## config.mk

```make
export PLATFORM = ihp-sg13g2
export DESIGN_NAME = preg_freelist
export DESIGN_NICKNAME = d
export VERILOG_FILES = /design/src/rtl/preg_freelist_pkg.sv /design/src/rtl/preg_freelist.sv
export SDC_FILE = /design/constraint.sdc
export NUM_CORES = 1
export LEC_CHECK = 0
export ABC_AREA = 1
export BUFFER_PORTS_ARGS = -buffer_cell sg13g2_buf_2
export CORE_ASPECT_RATIO = 1.1
export CORE_MARGIN = 20
export CORE_UTILIZATION = 53
export DETAILED_ROUTE_END_ITERATION = 8
export GPL_ROUTABILITY_DRIVEN = 0
export GPL_TIMING_DRIVEN = 1
export PLACE_DENSITY_LB_ADDON = 0.1
export SLEW_MARGIN = 10
export SYNTH_ARGS = -nofsm -noshare
export SYNTH_HDL_FRONTEND = slang
export SYNTH_SLANG_ARGS = --single-unit
```

## constraint.sdc

```tcl
create_clock -name clk -period 1.6 [get_ports clk]
set_input_delay 0.24 -clock clk [delete_from_list [all_inputs] [get_ports clk]]
set_output_delay 0.24 -clock clk [all_outputs]
set_load 0.01 [all_outputs]
```

## src/rtl/preg_freelist_pkg.sv

```systemverilog
// ----------------------------------------------------------------------------
// Package C: machine-wide physical register file sizing shared by rename,
// the free list and the register file itself.
//   PRFSIZE      : number of physical registers (power of two, >= 2)
//   PREG_ID_BITS : width of a physical register id, log2(PRFSIZE)
//   preg_id_t    : physical register id type used across the back end
// ----------------------------------------------------------------------------
package C;

    localparam int PRFSIZE      = 8;
    localparam int PREG_ID_BITS = $clog2(PRFSIZE);

    typedef logic [PREG_ID_BITS-1:0] preg_id_t;

endpackage : C

```

## src/rtl/preg_freelist.sv

```systemverilog
// ----------------------------------------------------------------------------
// preg_freelist
//   Physical register free list. Free ids live in an NPREG-entry circular
//   FIFO (read at head by rename, written at tail by commit). A per-preg
//   allocated bitvector detects double/spurious frees, which raise a sticky
//   error flag instead of corrupting the list.
//
// Ports
//   clk           : clock, all state updates on the rising edge
//   rstn          : asynchronous active-low reset
//   alloc_i       : rename consumes one preg this cycle
//   alloc_ready_o : at least one preg is free
//   alloc_preg_o  : preg handed out on a grant (valid while alloc_ready_o=1)
//   free_i        : commit releases one preg this cycle
//   free_preg_i   : preg being released
//   count_o       : number of free pregs (0..NPREG)
//   err_o         : sticky protocol error (illegal free seen)
// ----------------------------------------------------------------------------
module preg_freelist
    import C::*;
#(
    parameter int NPREG = C::PRFSIZE,
    parameter int IDW   = C::PREG_ID_BITS
) (
    input  logic           clk,
    input  logic           rstn,
    input  logic           alloc_i,
    output logic           alloc_ready_o,
    output logic [IDW-1:0] alloc_preg_o,
    input  logic           free_i,
    input  logic [IDW-1:0] free_preg_i,
    output logic [IDW:0]   count_o,
    output logic           err_o
);

    localparam logic [IDW-1:0] ID_ONE    = IDW'(1);
    localparam logic [IDW:0]   CNT_ONE   = (IDW + 1)'(1);
    localparam logic [IDW:0]   CNT_ZERO  = (IDW + 1)'(0);
    localparam logic [IDW:0]   CNT_FULL  = (IDW + 1)'(NPREG);
    localparam logic [IDW-1:0] PTR_ZERO  = IDW'(0);

    // ------------------------------------------------------------------
    // State
    // ------------------------------------------------------------------
    logic [IDW-1:0]   fifo_r [NPREG];
    logic [IDW-1:0]   head_r;
    logic [IDW-1:0]   tail_r;
    logic [IDW:0]     count_r;
    logic [NPREG-1:0] alloc_vec_r;
    logic             err_r;

    logic [IDW-1:0]   head_nxt_s;
    logic [IDW-1:0]   tail_nxt_s;
    logic [IDW:0]     count_nxt_s;
    logic [NPREG-1:0] alloc_vec_nxt_s;
    logic             err_nxt_s;

    logic             ready_s;
    logic [IDW-1:0]   head_id_s;
    logic             grant_s;
    logic             free_ok_s;
    logic             free_bad_s;

    // Allocation port is a pure function of registered state, so rename sees
    // no combinational path from its own alloc_i or from commit's free_i.
    assign ready_s   = (count_r != CNT_ZERO);
    assign head_id_s = fifo_r[head_r];

    assign alloc_ready_o = ready_s;
    assign alloc_preg_o  = head_id_s;
    assign count_o       = count_r;
    assign err_o         = err_r;

    // Legality of a free is judged on pre-update state. An id sitting in the
    // FIFO has its allocated bit clear, so freeing the id being granted in the
    // same cycle is flagged illegal and the grant still marks it allocated.
    assign grant_s    = alloc_i & ready_s;
    assign free_ok_s  = free_i & alloc_vec_r[free_preg_i];
    assign free_bad_s = free_i & ~alloc_vec_r[free_preg_i];

    // Next-state for pointers, count, allocated bitvector and error flag.
    always_comb begin
        head_nxt_s      = head_r;
        tail_nxt_s      = tail_r;
        count_nxt_s     = count_r;
        alloc_vec_nxt_s = alloc_vec_r;
        err_nxt_s       = err_r;

        if (grant_s) begin
            head_nxt_s = head_r + ID_ONE;
        end else begin
            head_nxt_s = head_r;
        end

        if (free_ok_s) begin
            tail_nxt_s = tail_r + ID_ONE;
        end else begin
            tail_nxt_s = tail_r;
        end

        // Simultaneous grant and legal free cancel out on the count.
        case ({grant_s, free_ok_s})
            2'b10:   count_nxt_s = count_r - CNT_ONE;
            2'b01:   count_nxt_s = count_r + CNT_ONE;
            2'b11:   count_nxt_s = count_r;
            default: count_nxt_s = count_r;
        endcase

        // Clear before set: a legal free can never target the granted id,
        // but ordering it this way keeps a granted id allocated regardless.
        if (free_ok_s) begin
            alloc_vec_nxt_s[free_preg_i] = 1'b0;
        end else begin
            alloc_vec_nxt_s = alloc_vec_nxt_s;
        end

        if (grant_s) begin
            alloc_vec_nxt_s[head_id_s] = 1'b1;
        end else begin
            alloc_vec_nxt_s = alloc_vec_nxt_s;
        end

        if (free_bad_s) begin
            err_nxt_s = 1'b1;
        end else begin
            err_nxt_s = err_r;
        end
    end

    // Control state registers; reset returns every preg to the free list.
    always_ff @(posedge clk or negedge rstn) begin
        if (!rstn) begin
            head_r      <= PTR_ZERO;
            tail_r      <= PTR_ZERO;
            count_r     <= CNT_FULL;
            alloc_vec_r <= {NPREG{1'b0}};
            err_r       <= 1'b0;
        end else begin
            head_r      <= head_nxt_s;
            tail_r      <= tail_nxt_s;
            count_r     <= count_nxt_s;
            alloc_vec_r <= alloc_vec_nxt_s;
            err_r       <= err_nxt_s;
        end
    end

    // FIFO storage: single write port at tail, reset to the identity list.
    always_ff @(posedge clk or negedge rstn) begin
        if (!rstn) begin
            for (int i = 0; i < NPREG; i++) begin
                fifo_r[i] <= IDW'(i);
            end
        end else if (free_ok_s) begin
            fifo_r[tail_r] <= free_preg_i;
        end else begin
            fifo_r[tail_r] <= fifo_r[tail_r];
        end
    end

endmodule : preg_freelist

```

---- After elaboration in Yosys (flattened, before gate mapping) ----
Cells that the tools add are included.
cells by class
  bitwise operators ....................... 9
  reductions and logical operators ........ 5
  add/sub/neg operators ................... 4
  muxes and demuxes ....................... 20
  equal/unequal tests ..................... 2
  $lt $le $gt $ge ......................... 7
operators by type and width
  operator                                                                              number
  24-bit bitwise mux                                                                    2
  24-bit 2-to-1 mux                                                                     1
  3-bit binary-select mux with 3-bit select                                             2
  8-bit 2-to-1 mux                                                                      2
  3-bit 2-to-1 mux                                                                      5
  3-bit demux with 3-bit select                                                         1
  8-bit AND                                                                             1
  4-bit greater-or-equal comparator (second input constant)                             2
  3-bit by 4-bit < comparator with 1-bit output (second input constant)                 2
  3-bit NOT with 4-bit output                                                           2
  8-bit NOT                                                                             1
  8-bit bitwise OR                                                                      1
  4-bit one-hot mux with 2 select lines                                                 1
  3-bit by 1-bit adder with 3-bit output (second input constant)                        2
  1-bit demux with 3-bit select                                                         2
  3-bit by 1-bit greater-or-equal comparator with 1-bit output (second input constant)  2
  4-bit by 1-bit adder with 4-bit output (second input constant)                        1
  4-bit by 1-bit < comparator with 1-bit output (second input constant)                 1
  4-bit nonzero test                                                                    1
  4-bit by 1-bit subtractor with 4-bit output (second input constant)                   1
  1-bit AND                                                                             3
  1-bit binary-select mux with 3-bit select                                             1
  1-bit logical AND                                                                     3
  1-bit 2-to-1 mux                                                                      3
  4 further kinds                                                                       4
word-level totals
  bits of input ports ..................... 7
  flip-flop bits (word level) ............. 43
  logic and storage cells ................. 60
  output and inout bits ................... 9

---- Longest topological paths before layout ----
Gate-level depths: netlist of the first run.
  depth in word-level cells ............... 10
  depth in mapped cells ................... 14
  mapped depth without buffers ............ 14

---- Least setup slack after synthesis of the first run ----
OpenSTA, ideal clock, no wires.
  path kind ............................... register to register
  start ................................... reg count_r[0] (netlist: count_o[0])
  end ..................................... reg count_r[3] (netlist: count_o[3])
  period minus slack after synthesis ...... 1.222 ns
  setup time .............................. 0.120 ns
  required time ........................... 1.480 ns
  arrival time ............................ 1.101 ns
  cell stages (with the launch flop) ...... 13
  slack ................................... 0.378 ns
  cell sequence ........................... dfrbpq_1 inv_2 nand4_1 nand2_2 inv_2 nor3_2 nor2_2 a21oi_2 nand2_2 nand2_2 nand2_2 nand3_1 nand2_1
on the way
  word-level cells in the longest chain between the ends .. 4
RTL lines
  element                                                                      RTL line              text
  start: declaration                                                           preg_freelist.sv:48   logic [IDW:0] count_r;
  start signal: assignment                                                     preg_freelist.sv:141  count_r <= count_nxt_s;
  4-bit nonzero test (*)                                                       preg_freelist.sv:66   assign ready_s = (count_r != CNT_ZERO);
  net alloc_ready_o                                                            preg_freelist.sv:28   output logic alloc_ready_o,
  1-bit AND (*)                                                                preg_freelist.sv:77   assign grant_s = alloc_i & ready_s;
  2-bit by 1-bit == test with 1-bit output or 2-bit == test (tied branches)    preg_freelist.sv:102  case ({grant_s, free_ok_s})
  4-bit one-hot mux with 2 select lines or 2-bit nonzero test (tied branches)  n/a
The timed path passes the listed nets; every way through them passes the cells marked *.
A chain may end at the register's enable or synchronous reset.

---- Worst setup path in the final report of the first run ----
  start ................................... reg head_r[1]
  end ..................................... out alloc_preg_o[2]
on the way
  word-level cells in the longest chain between the ends .. 4
RTL lines
  element                                              RTL line              text
  start: declaration                                   preg_freelist.sv:46   logic [IDW-1:0] head_r;
  start signal: assignment                             preg_freelist.sv:139  head_r <= head_nxt_s;
  3-bit NOT with 4-bit output (implied by the code)    preg_freelist.sv:67   assign head_id_s = fifo_r[head_r];
  3-bit binary-select mux with 3-bit select            preg_freelist.sv:67
  3-bit 2-to-1 mux (implied by the code) (2 in a row)  preg_freelist.sv:67
  end: declaration                                     preg_freelist.sv:29   output logic [IDW-1:0] alloc_preg_o,
No other way between the ends. The select of a mux whose other input is x is not followed.

==> metrics.md, run 1 <==
| Metric | Value |
|---|---|
| VDD IR max | `8.26 mV` |
| Vias in the first global route | `2145` |
| Routed len/inst | `22.1 um` |
| HPWL Detailed | `6140 um` |
| TritonRoute pass-1 iters | `4` |
| Routed Antenna Nets | `0` |
| Final WL | `7810 um` |
| Mapped Avg Cell Area | `14.0 um^2` |
| Post-synthesis cell type count | `25` |
| DRC viols | `0` |
| Total area of multi-input combinational cells | `1930 um^2` |
| Clk sinks | `43` |
| I/O Buffers | `15` |
| Max-fanout violation count | `0` |
| Leading cell types in the layout, fill and taps excluded | `nand2_1 (63), dfrbpq_1 (43), inv_1 (42)` |
| Seq/Total Area, Yosys | `48.8%` |
| Clk Latency, worst-skew pair | `0.23 ns` |
| Hold Path Class | `in -> async` |
| Synth top area cells | `dfrbpq_1 (49%), nand2_1 (11%), o21ai_1 (6.5%), nor2_1 (6.2%), a21oi_1 (5.3%)` |
| Relative slew slack | `88.3%` |
| Final setup fails | `0` |
| Status | `finished clean` |
| RR Endpoint | `count_o[3]` |
| Post-Syn Area | `4320 um^2` |
| Maximum fanout along the worst path | `6` |
| TritonCTS clock tree | `done` |
| Reg2reg path depth | `11` |
| Critical path capture point type | `output pin` |
| WS Path Type | `reg -> out` |
| Reg2reg setup slack | `0.26 ns` |
| Diodes inserted | `0` |
| Ys Warns | `1` |
| Fmax | `0.702 GHz` |
| Root Buffer | `buf_4` |
| Most frequent CP cell | `nand2_1` |
| Flops & latches, synth | `43` |
| Vias per cell | `5.97` |
| Global route total overflow | `0` |
| Area Overhead vs Synth | `9.24%` |
| Via count | `2107` |
| Family with the most delay on the worst path | `buffers and inverters` |
| Max-cap violation count | `0` |
| Bufs on Longest Clock Path | `2` |
| Slew Viols, Final | `0` |
| Core ar. | `7750 um^2` |
| RSZ-0062 raised after global routing | `no` |
| TritonCTS Buffers | `9` |
| Global-route wire length before repair | `12800 um` |
| Largest net degree at the start of global routing | `9` |
| Rows | `24` |
| Reg2Reg Launch Point | `count_o[2]` |
| Iter 0 DRT Violations | `139` |
| Worst slew pin tran | `0.293 ns` |
| Area share of the largest cell type after synthesis | `48.8%` |
| Synthesized Nets | `316` |
| CP Cell Sequence | `buf_1, nand2_1, inv_1, nand2_1, nand3_1, nand2_1, inv_1, buf_2` |
| Ports | `16` |
| WP data arrival | `1.18 ns` |
| # Taps | `0` |
| CP bufs+invs | `4` |
| Die area | `17000 um^2` |
| Slowest stage cell, crit path | `dfrbpq_1` |
| Area leader, netlist | `dfrbpq_1` |
| Leak Pwr | `208 nW` |
| Die X | `126 um` |
| Clock skew | `0.00337 ns` |
| Crit path largest cell delay | `0.20 ns` |
| Total GRT Usage | `6.74%` |
| Fill cells | `437` |
| H-tree depth | `3` |
| Initial antenna violation count | `0` |
| Nets | `357` |
| Final period util | `89.0%` |
| Worst-path clk slew | `0.04 ns` |
| Die H | `135 um` |
| Initial Util | `55.7%` |
| Commonest non-fill, non-tap cell in the layout | `nand2_1` |
| Share of cells above drive strength 1 | `12.5%` |
| Min Clock Period, post-route | `1.42 ns` |
| FF+latch area | `2110 um^2` |
| CTS Hold Bufs | `0` |
| Setup crit start kind | `flop` |
| Ratio of total power to cell area | `969 nW/um^2` |
| Pwr Total | `4.57 mW` |
| Final TNS setup | `0 ns` |
| Worst endpoint required time | `1.36 ns` |
| Hold Vio Cnt, Final | `0` |
| Post-synthesis instance total | `309` |
-- Yosys cell counts --
library cell,instances
nand3_1,10
nor3_1,4
buf_4,1
buf_2,1
a21oi_1,25
xnor2_1,7
nor2_2,3
a21o_1,2
inv_2,5
a21oi_2,1
nand2_2,6
inv_4,1
nand2b_2,1
nand4_1,2
nor3_2,1
a221oi_1,2
dfrbpq_1,43
nor2b_1,1
nand2b_1,9
nand2_1,63
o21ai_1,31
a22oi_1,14
buf_1,2
nor2_1,37
inv_1,37
-- worst register-to-register path, delay by kind of cell, from the launching register on --
family / cells / stage delay (ns)
buffers and inverters: 2 / 0.10
AND/OR/NAND/NOR: 8 / 0.81
flip-flops: 1 / 0.22
AO/OA/AOI/OAI: 1 / 0.09
-- worst max-delay path by stage --
| stage | start | to | slack (ns) | cells past startpoint |
|---|---|---|---|---|
| floorplan | count_o[0] | count_o[3] | 0.38 | 12 |
| global placement | free_preg_i[1] | fifo_r[9] | 0.13 | 11 |
| detailed placement | free_preg_i[1] | fifo_r[9] | 0.11 | 11 |
| CTS | head_r[1] | alloc_preg_o[1] | 0.06 | 6 |
| global route | head_r[1] | alloc_preg_o[2] | 0.03 | 8 |
| finish | head_r[1] | alloc_preg_o[2] | 0.18 | 8 |
-- cells by family after synthesis --
group           count (synthesis)  share of synthesized area [%]
flops                          43                           48.8
xor+xnor                        7                           2.35
buf+inv                        47                           6.64
compound gates                 75                           16.9
simple gates                  137                           25.3
-- metrics by stage --
step | instances | cell area, um^2 | hold WS, ns | util (%) | setup WS (ns)
final | 353 | 4720 | 0.220 | 60.9 | 0.176
after global routing | 353 | 4720 | 0.194 | 60.9 | 0.0340
after CTS | 352 | 4710 | 0.209 | 60.7 | 0.0624
after detailed placement | 338 | 4550 | 0.279 | 58.7 | 0.108
after floorplan | 309 | 4320 | 0.268 | - | 0.378
after global placement | 338 | 4550 | 0.273 | 58.7 | 0.125
-- flip-flops by register name, indices dropped and copies added, names as in the netlist --
signal,flops
tail_r,3
fifo_r,24
count_o,4
alloc_vec_r,8
head_r,3
err_o,1
-- area by class of cell --
class                           instances  share of cell area, %
Sequential cell                        43                   44.7
Multi-Input combinational cell        219                   40.9
Timing Repair Buffer                   34                   5.85
Inverter                               43                   5.27
Clock buffer                            9                   2.77
Clock inverter                          5                  0.577
-- what timing repair did --
item,in CTS,in global routing
gates resized for setup,0,1
setup endpoints to repair,0,2
setup buffers,0,1
-- metal layers --
layer | part of all wire (%) | GRT usage [%] | vias up | wire, um
Metal1 | - | - | 1128 | -
Metal2 | 51 | 17.6 | 919 | 3970
Metal3 | 43 | 10.1 | 60 | 3390
Metal4 | 5.8 | 0.311 | 0 | 453
Metal5 | 0 | 0 | - | 0
-- power breakdown --
| group | internal, mW | total, mW | switching, mW |
|---|---|---|---|
| Combinational | 0.637 | 1.76 | 1.13 |
| Sequential | 2.14 | 2.35 | 0.207 |
| Clock | 0.216 | 0.457 | 0.241 |
| Total | 3.00 | 4.57 | 1.57 |
Power figures use the tool's default switching activity.
==> run 2: changes to the inputs <==
CTS_BUF_LIST = sg13g2_buf_8   (was unset)
==> run 2 against run 1 <==
Compared with the run above:
- first-iteration DRC count down 4.3%
- hold slack improved by 0.060 ns
- maximum frequency down 2.3%
- clock power up 54%
- sequential power about the same
- combinational power about the same
- critical path depth decreased by 2
- clock skew fell by 0.00071 ns
- worst setup slack worse by 0.034 ns
- die area unchanged
- final cell count shrank 0.28%
- non-clock buffer count decreased by 1
- largest cell class unchanged
- highest routed layer unchanged
==> metrics.md, run 2 (synthesized netlist as in run 1, its figures left out) <==
| Metric | Value |
|---|---|
| Post-route cell area | `4790 um^2` |
| Hold Vio Cnt, Final | `0` |
| Final WL | `7850 um` |
| Area Overhead vs Synth | `10.9%` |
| Initial Util | `55.7%` |
| Core ar. | `7750 um^2` |
| WP data arrival | `1.22 ns` |
| Fmax | `0.686 GHz` |
| Clk sinks | `43` |
| Critical Path Start | `head_r[1]` |
| Max-fanout violation count | `0` |
| VDD IR max | `11.6 mV` |
| WS Path Type | `reg -> out` |
| Final TNS setup | `0 ns` |
| Status | `finished clean` |
| Largest net degree at the start of global routing | `9` |
| RSZ-0062 raised after global routing | `no` |
| HPWL Detailed | `6140 um` |
| Placed Area | `4550 um^2` |
| Die X | `126 um` |
| Ports | `16` |
| Relative slew slack | `88.3%` |
| Setup Fix Bufs, Post-CTS | `0` |
| Hold slack | `0.279 ns` |
| Vias in the first global route | `2122` |
| Maximum fanout along the worst path | `6` |
| Pre-CTS setup slack | `0.108 ns` |
| Setup crit start kind | `flop` |
| Reg2reg path depth | `8` |
| Commonest non-fill, non-tap cell in the layout | `nand2_1` |
| # Taps | `0` |
| Clock skew | `0.00266 ns` |
| Final core occ | `61.8%` |
| RR Endpoint | `fifo_r[9]` |
| Worst slew pin tran | `0.294 ns` |
| Critical path capture point type | `output pin` |
| Bufs on Longest Clock Path | `2` |
| Clk Latency, worst-skew pair | `0.17 ns` |
| Die H | `135 um` |
| Pwr Total | `4.81 mW` |
| Placed Instances | `338` |
| Root Buffer | `buf_8` |
| DRC viols | `0` |
| H-tree depth | `3` |
| Global-route wire length before repair | `12800 um` |
| Share of cells above drive strength 1 | `12.2%` |
| TritonCTS Buffers | `9` |
| I/O Buffers | `15` |
| Max-cap violation count | `0` |
| # resized after CTS | `0` |
| TritonCTS clock tree | `done` |
| Leading cell types in the layout, fill and taps excluded | `nand2_1 (63), dfrbpq_1 (43), inv_1 (42)` |
| Ratio of total power to cell area | `1010 nW/um^2` |
| Top Metal Used | `Metal4` |
| Vias per cell | `5.95` |
| Rows | `24` |
| WL Metal4 | `315 um` |
| Min Clock Period, post-route | `1.46 ns` |
| Final period util | `91.1%` |
| Iter 0 DRT Violations | `133` |
| Slew Viols, Final | `0` |
| Reg2Reg Launch Point | `tail_r[1]` |
| Crit path to | `alloc_preg_o[1]` |
| CTS Hold Bufs | `0` |
| Routed len/inst | `22.3 um` |
| Max reg flops | `24` |
| Total GRT Usage | `6.77%` |
| Final WS setup | `0.142 ns` |
| Via count | `2095` |
| Worst endpoint required time | `1.36 ns` |
| Metal3 wire length | `3410 um` |
| Nets | `356` |
| Wire length on Metal2 | `4130 um` |
| Routed Antenna Nets | `0` |
| TritonRoute pass-1 iters | `4` |
| Hold Path Class | `in -> async` |
| Diodes inserted | `0` |
| Final setup fails | `0` |
| Die area | `17000 um^2` |
| Leak Pwr | `206 nW` |
| Register name with the most flops | `fifo_r` |
| Initial antenna violation count | `0` |
| Global route total overflow | `0` |
| Worst-path clk slew | `0.03 ns` |
| Reg2reg setup slack | `0.25 ns` |
| Cell Count, Final, Fillers Out | `352` |
-- run 2: changes by cell type in the layout (fill, tap and decap cells not counted) --
cell	previous run	this run
nor2_2	4	3
buf_1	18	17
nor2_1	36	37
buf_4	9	0
buf_8	0	9
-- run 2: how the worst min path moves through the flow --
stage	startpoint	endpoint	slack, ns
floorplan	fifo_r[11]	fifo_r[11]	0.27
global placement	err_o	err_o	0.27
detailed placement	err_o	err_o	0.28
CTS	free_i	err_o	0.27
global route	free_i	err_o	0.26
finish	rstn	fifo_r[10]	0.28
-- run 2: critical path, stage by stage (launching register included) --
cell	delay (ns)
dfrbpq_1	0.19
buf_1	0.12
nand2_1	0.09
inv_1	0.14
a221oi_1	0.13
a22oi_1	0.23
buf_2	0.15
-- run 2: report_power, final --
part / switching, mW / internal [mW]
Sequential: 0.207 / 2.15
Clock: 0.282 / 0.422
Combinational: 1.13 / 0.628
Total: 1.61 / 3.20
-- run 2: layout make-up --
type,count,area [um^2]
inverter,43,249
timing repair buffer,33,269
multi-input combinational,219,1930
clock inverter,5,27.2
sequential,43,2110
fill,437,2960
clock buffer,9,212
-- run 2: per-layer routing --
| layer | track usage (%) | vias up |
|---|---|---|
| Metal5 | 0 | - |
| Metal4 | 0.0566 | 0 |
| Metal3 | 10.2 | 48 |
| Metal2 | 17.8 | 921 |
| Metal1 | - | 1126 |
==> run 3: changes to the inputs <==
clock period = 1.7 ns   (was 1.6 ns; I/O delays follow)
==> run 3 against run 2 <==
Compared with the run above:
- largest cell class unchanged
- critical endpoint unchanged
- die area is the same
- clock skew shrank 0.0011 ns
- combinational power shrank 9%
- worst setup slack gained 0.045 ns
- utilization shrank 0.84 points
- sequential cell count is the same
- sequential share of layout area grew 0.61 points
- routed wire length shrank 0.53%
- critical path depth shrank 1
- register-to-register slack gained 0.02 ns
- global-route usage grew 0.10 points
- clock power shrank 6.5%
==> metrics.md, run 3 (synthesized netlist as in run 1, its figures left out) <==
| Metric | Value |
|---|---|
| Status | `finished clean` |
| Fmax | `0.661 GHz` |
| Final setup fails | `0` |
| Hold Path Class | `reg -> reg` |
| # Taps | `0` |
| Family with the most delay on the worst path | `compound AO/OA/AOI/OAI gates` |
| Worst-path clk slew | `0.03 ns` |
| # resized after CTS | `0` |
| Setup Fix Bufs, Post-CTS | `0` |
| Diodes inserted | `0` |
| Hold Vio Cnt, Final | `0` |
| Clk Latency, worst-skew pair | `0.17 ns` |
| Area Overhead vs Synth | `9.37%` |
| Global-route wire length before repair | `12700 um` |
| TritonCTS clock tree | `done` |
| Pre-CTS setup slack | `0.173 ns` |
| CP bufs+invs | `2` |
| Register name with the most flops | `fifo_r` |
| DRC viols | `0` |
| Setup crit start kind | `flop` |
| Max reg flops | `24` |
| Rows | `24` |
| CTS Hold Bufs | `0` |
| CP Cell Sequence | `inv_1, nor2_1, a221oi_1, a22oi_1, buf_2` |
| Share of cells above drive strength 1 | `12.5%` |
| Slew Viols, Final | `0` |
| Final TNS setup | `0 ns` |
| Slowest stage cell, crit path | `dfrbpq_1` |
| Via count | `2140` |
| TritonRoute pass-1 iters | `4` |
| Iter 0 DRT Violations | `140` |
| Max-cap violation count | `0` |
| Worst slew pin tran | `0.393 ns` |
| Clock skew | `0.00158 ns` |
| WP data arrival | `1.26 ns` |
| Maximum fanout along the worst path | `6` |
| Core ar. | `7750 um^2` |
| Final WL | `7810 um` |
| Largest net degree at the start of global routing | `9` |
| H-tree depth | `3` |
| Vias in the first global route | `2113` |
| Final period util | `89.0%` |
| Relative slew slack | `84.3%` |
| Final WS setup | `0.187 ns` |
| Global route total overflow | `0` |
| Bufs on Longest Clock Path | `2` |
| Leading cell types in the layout, fill and taps excluded | `nand2_1 (63), dfrbpq_1 (43), inv_1 (42)` |
| WS Path Type | `reg -> out` |
| Worst endpoint required time | `1.44 ns` |
| Commonest non-fill, non-tap cell in the layout | `nand2_1` |
| Initial antenna violation count | `0` |
| Clk sinks | `43` |
| Routed Antenna Nets | `0` |
| Total GRT Usage | `6.87%` |
| Min Clock Period, post-route | `1.51 ns` |
| RSZ-0062 raised after global routing | `no` |
| Die X | `126 um` |
| Reg2reg setup slack | `0.27 ns` |
| Die area | `17000 um^2` |
| HPWL Detailed | `5950 um` |
| Die H | `135 um` |
| Ratio of total power to cell area | `951 nW/um^2` |
| Root Buffer | `buf_8` |
| Crit path largest cell delay | `0.24 ns` |
| Critical path capture point type | `output pin` |
| Nets | `347` |
| TritonCTS Buffers | `9` |
| Leak Pwr | `209 nW` |
| Initial Util | `55.7%` |
| Max-fanout violation count | `0` |
| Vias per cell | `6.24` |
| Ports | `16` |
| Routed len/inst | `22.8 um` |
| I/O Buffers | `15` |
| VDD IR max | `4.60 mV` |
## run 3: changes by cell type in the layout (fill, tap and decap cells not counted), sizes merged
cell | previous run | this run
buf | 42 | 33
## run 3: final timing paths
kind	from	endpoint	depth (start not counted)
setup / recovery	head_r[1]	alloc_preg_o[1]	5
hold / removal	err_o	err_o	1
setup reg to reg	tail_r[0]	fifo_r[23]	8
hold reg to reg	err_o	err_o	1
max in group asynchronous	rstn	fifo_r[23]	3
min in group asynchronous	rstn	fifo_r[4]	1
## run 3: through the flow
stage / util, % / hold slack (ns) / instance area [um^2] / cells / power [mW]
final: 60.9 / 0.281 / 4720 / 343 / 4.49
after global routing: 60.9 / 0.281 / 4720 / 343 / 4.80
after CTS: 60.9 / 0.285 / 4720 / 343 / 4.51
after detailed placement: 57.8 / 0.277 / 4480 / 329 / 3.84
after global placement: 57.8 / 0.274 / 4480 / 329 / 3.82
after floorplan: - / 0.268 / 4320 / 309 / 3.34
## run 3: where the power goes
group | switching [mW] | internal (mW)
registers | 0.214 | 2.02
clock network | 0.261 | 0.397
logic | 1.03 | 0.564
## run 3: cell type report
type,count,area (um^2)
fill,434,3030
sequential,43,2110
multi-input combinational,219,1930
inverter,43,249
clock buffer,9,212
timing repair buffer,24,203
clock inverter,5,27.2
## run 3: per-layer routing
metal / global-route usage [%] / wire length [um]
Metal2: 18.0 / 3910
Metal3: 10.3 / 3420
Metal4: 0.226 / 476
Metal5: 0 / 0
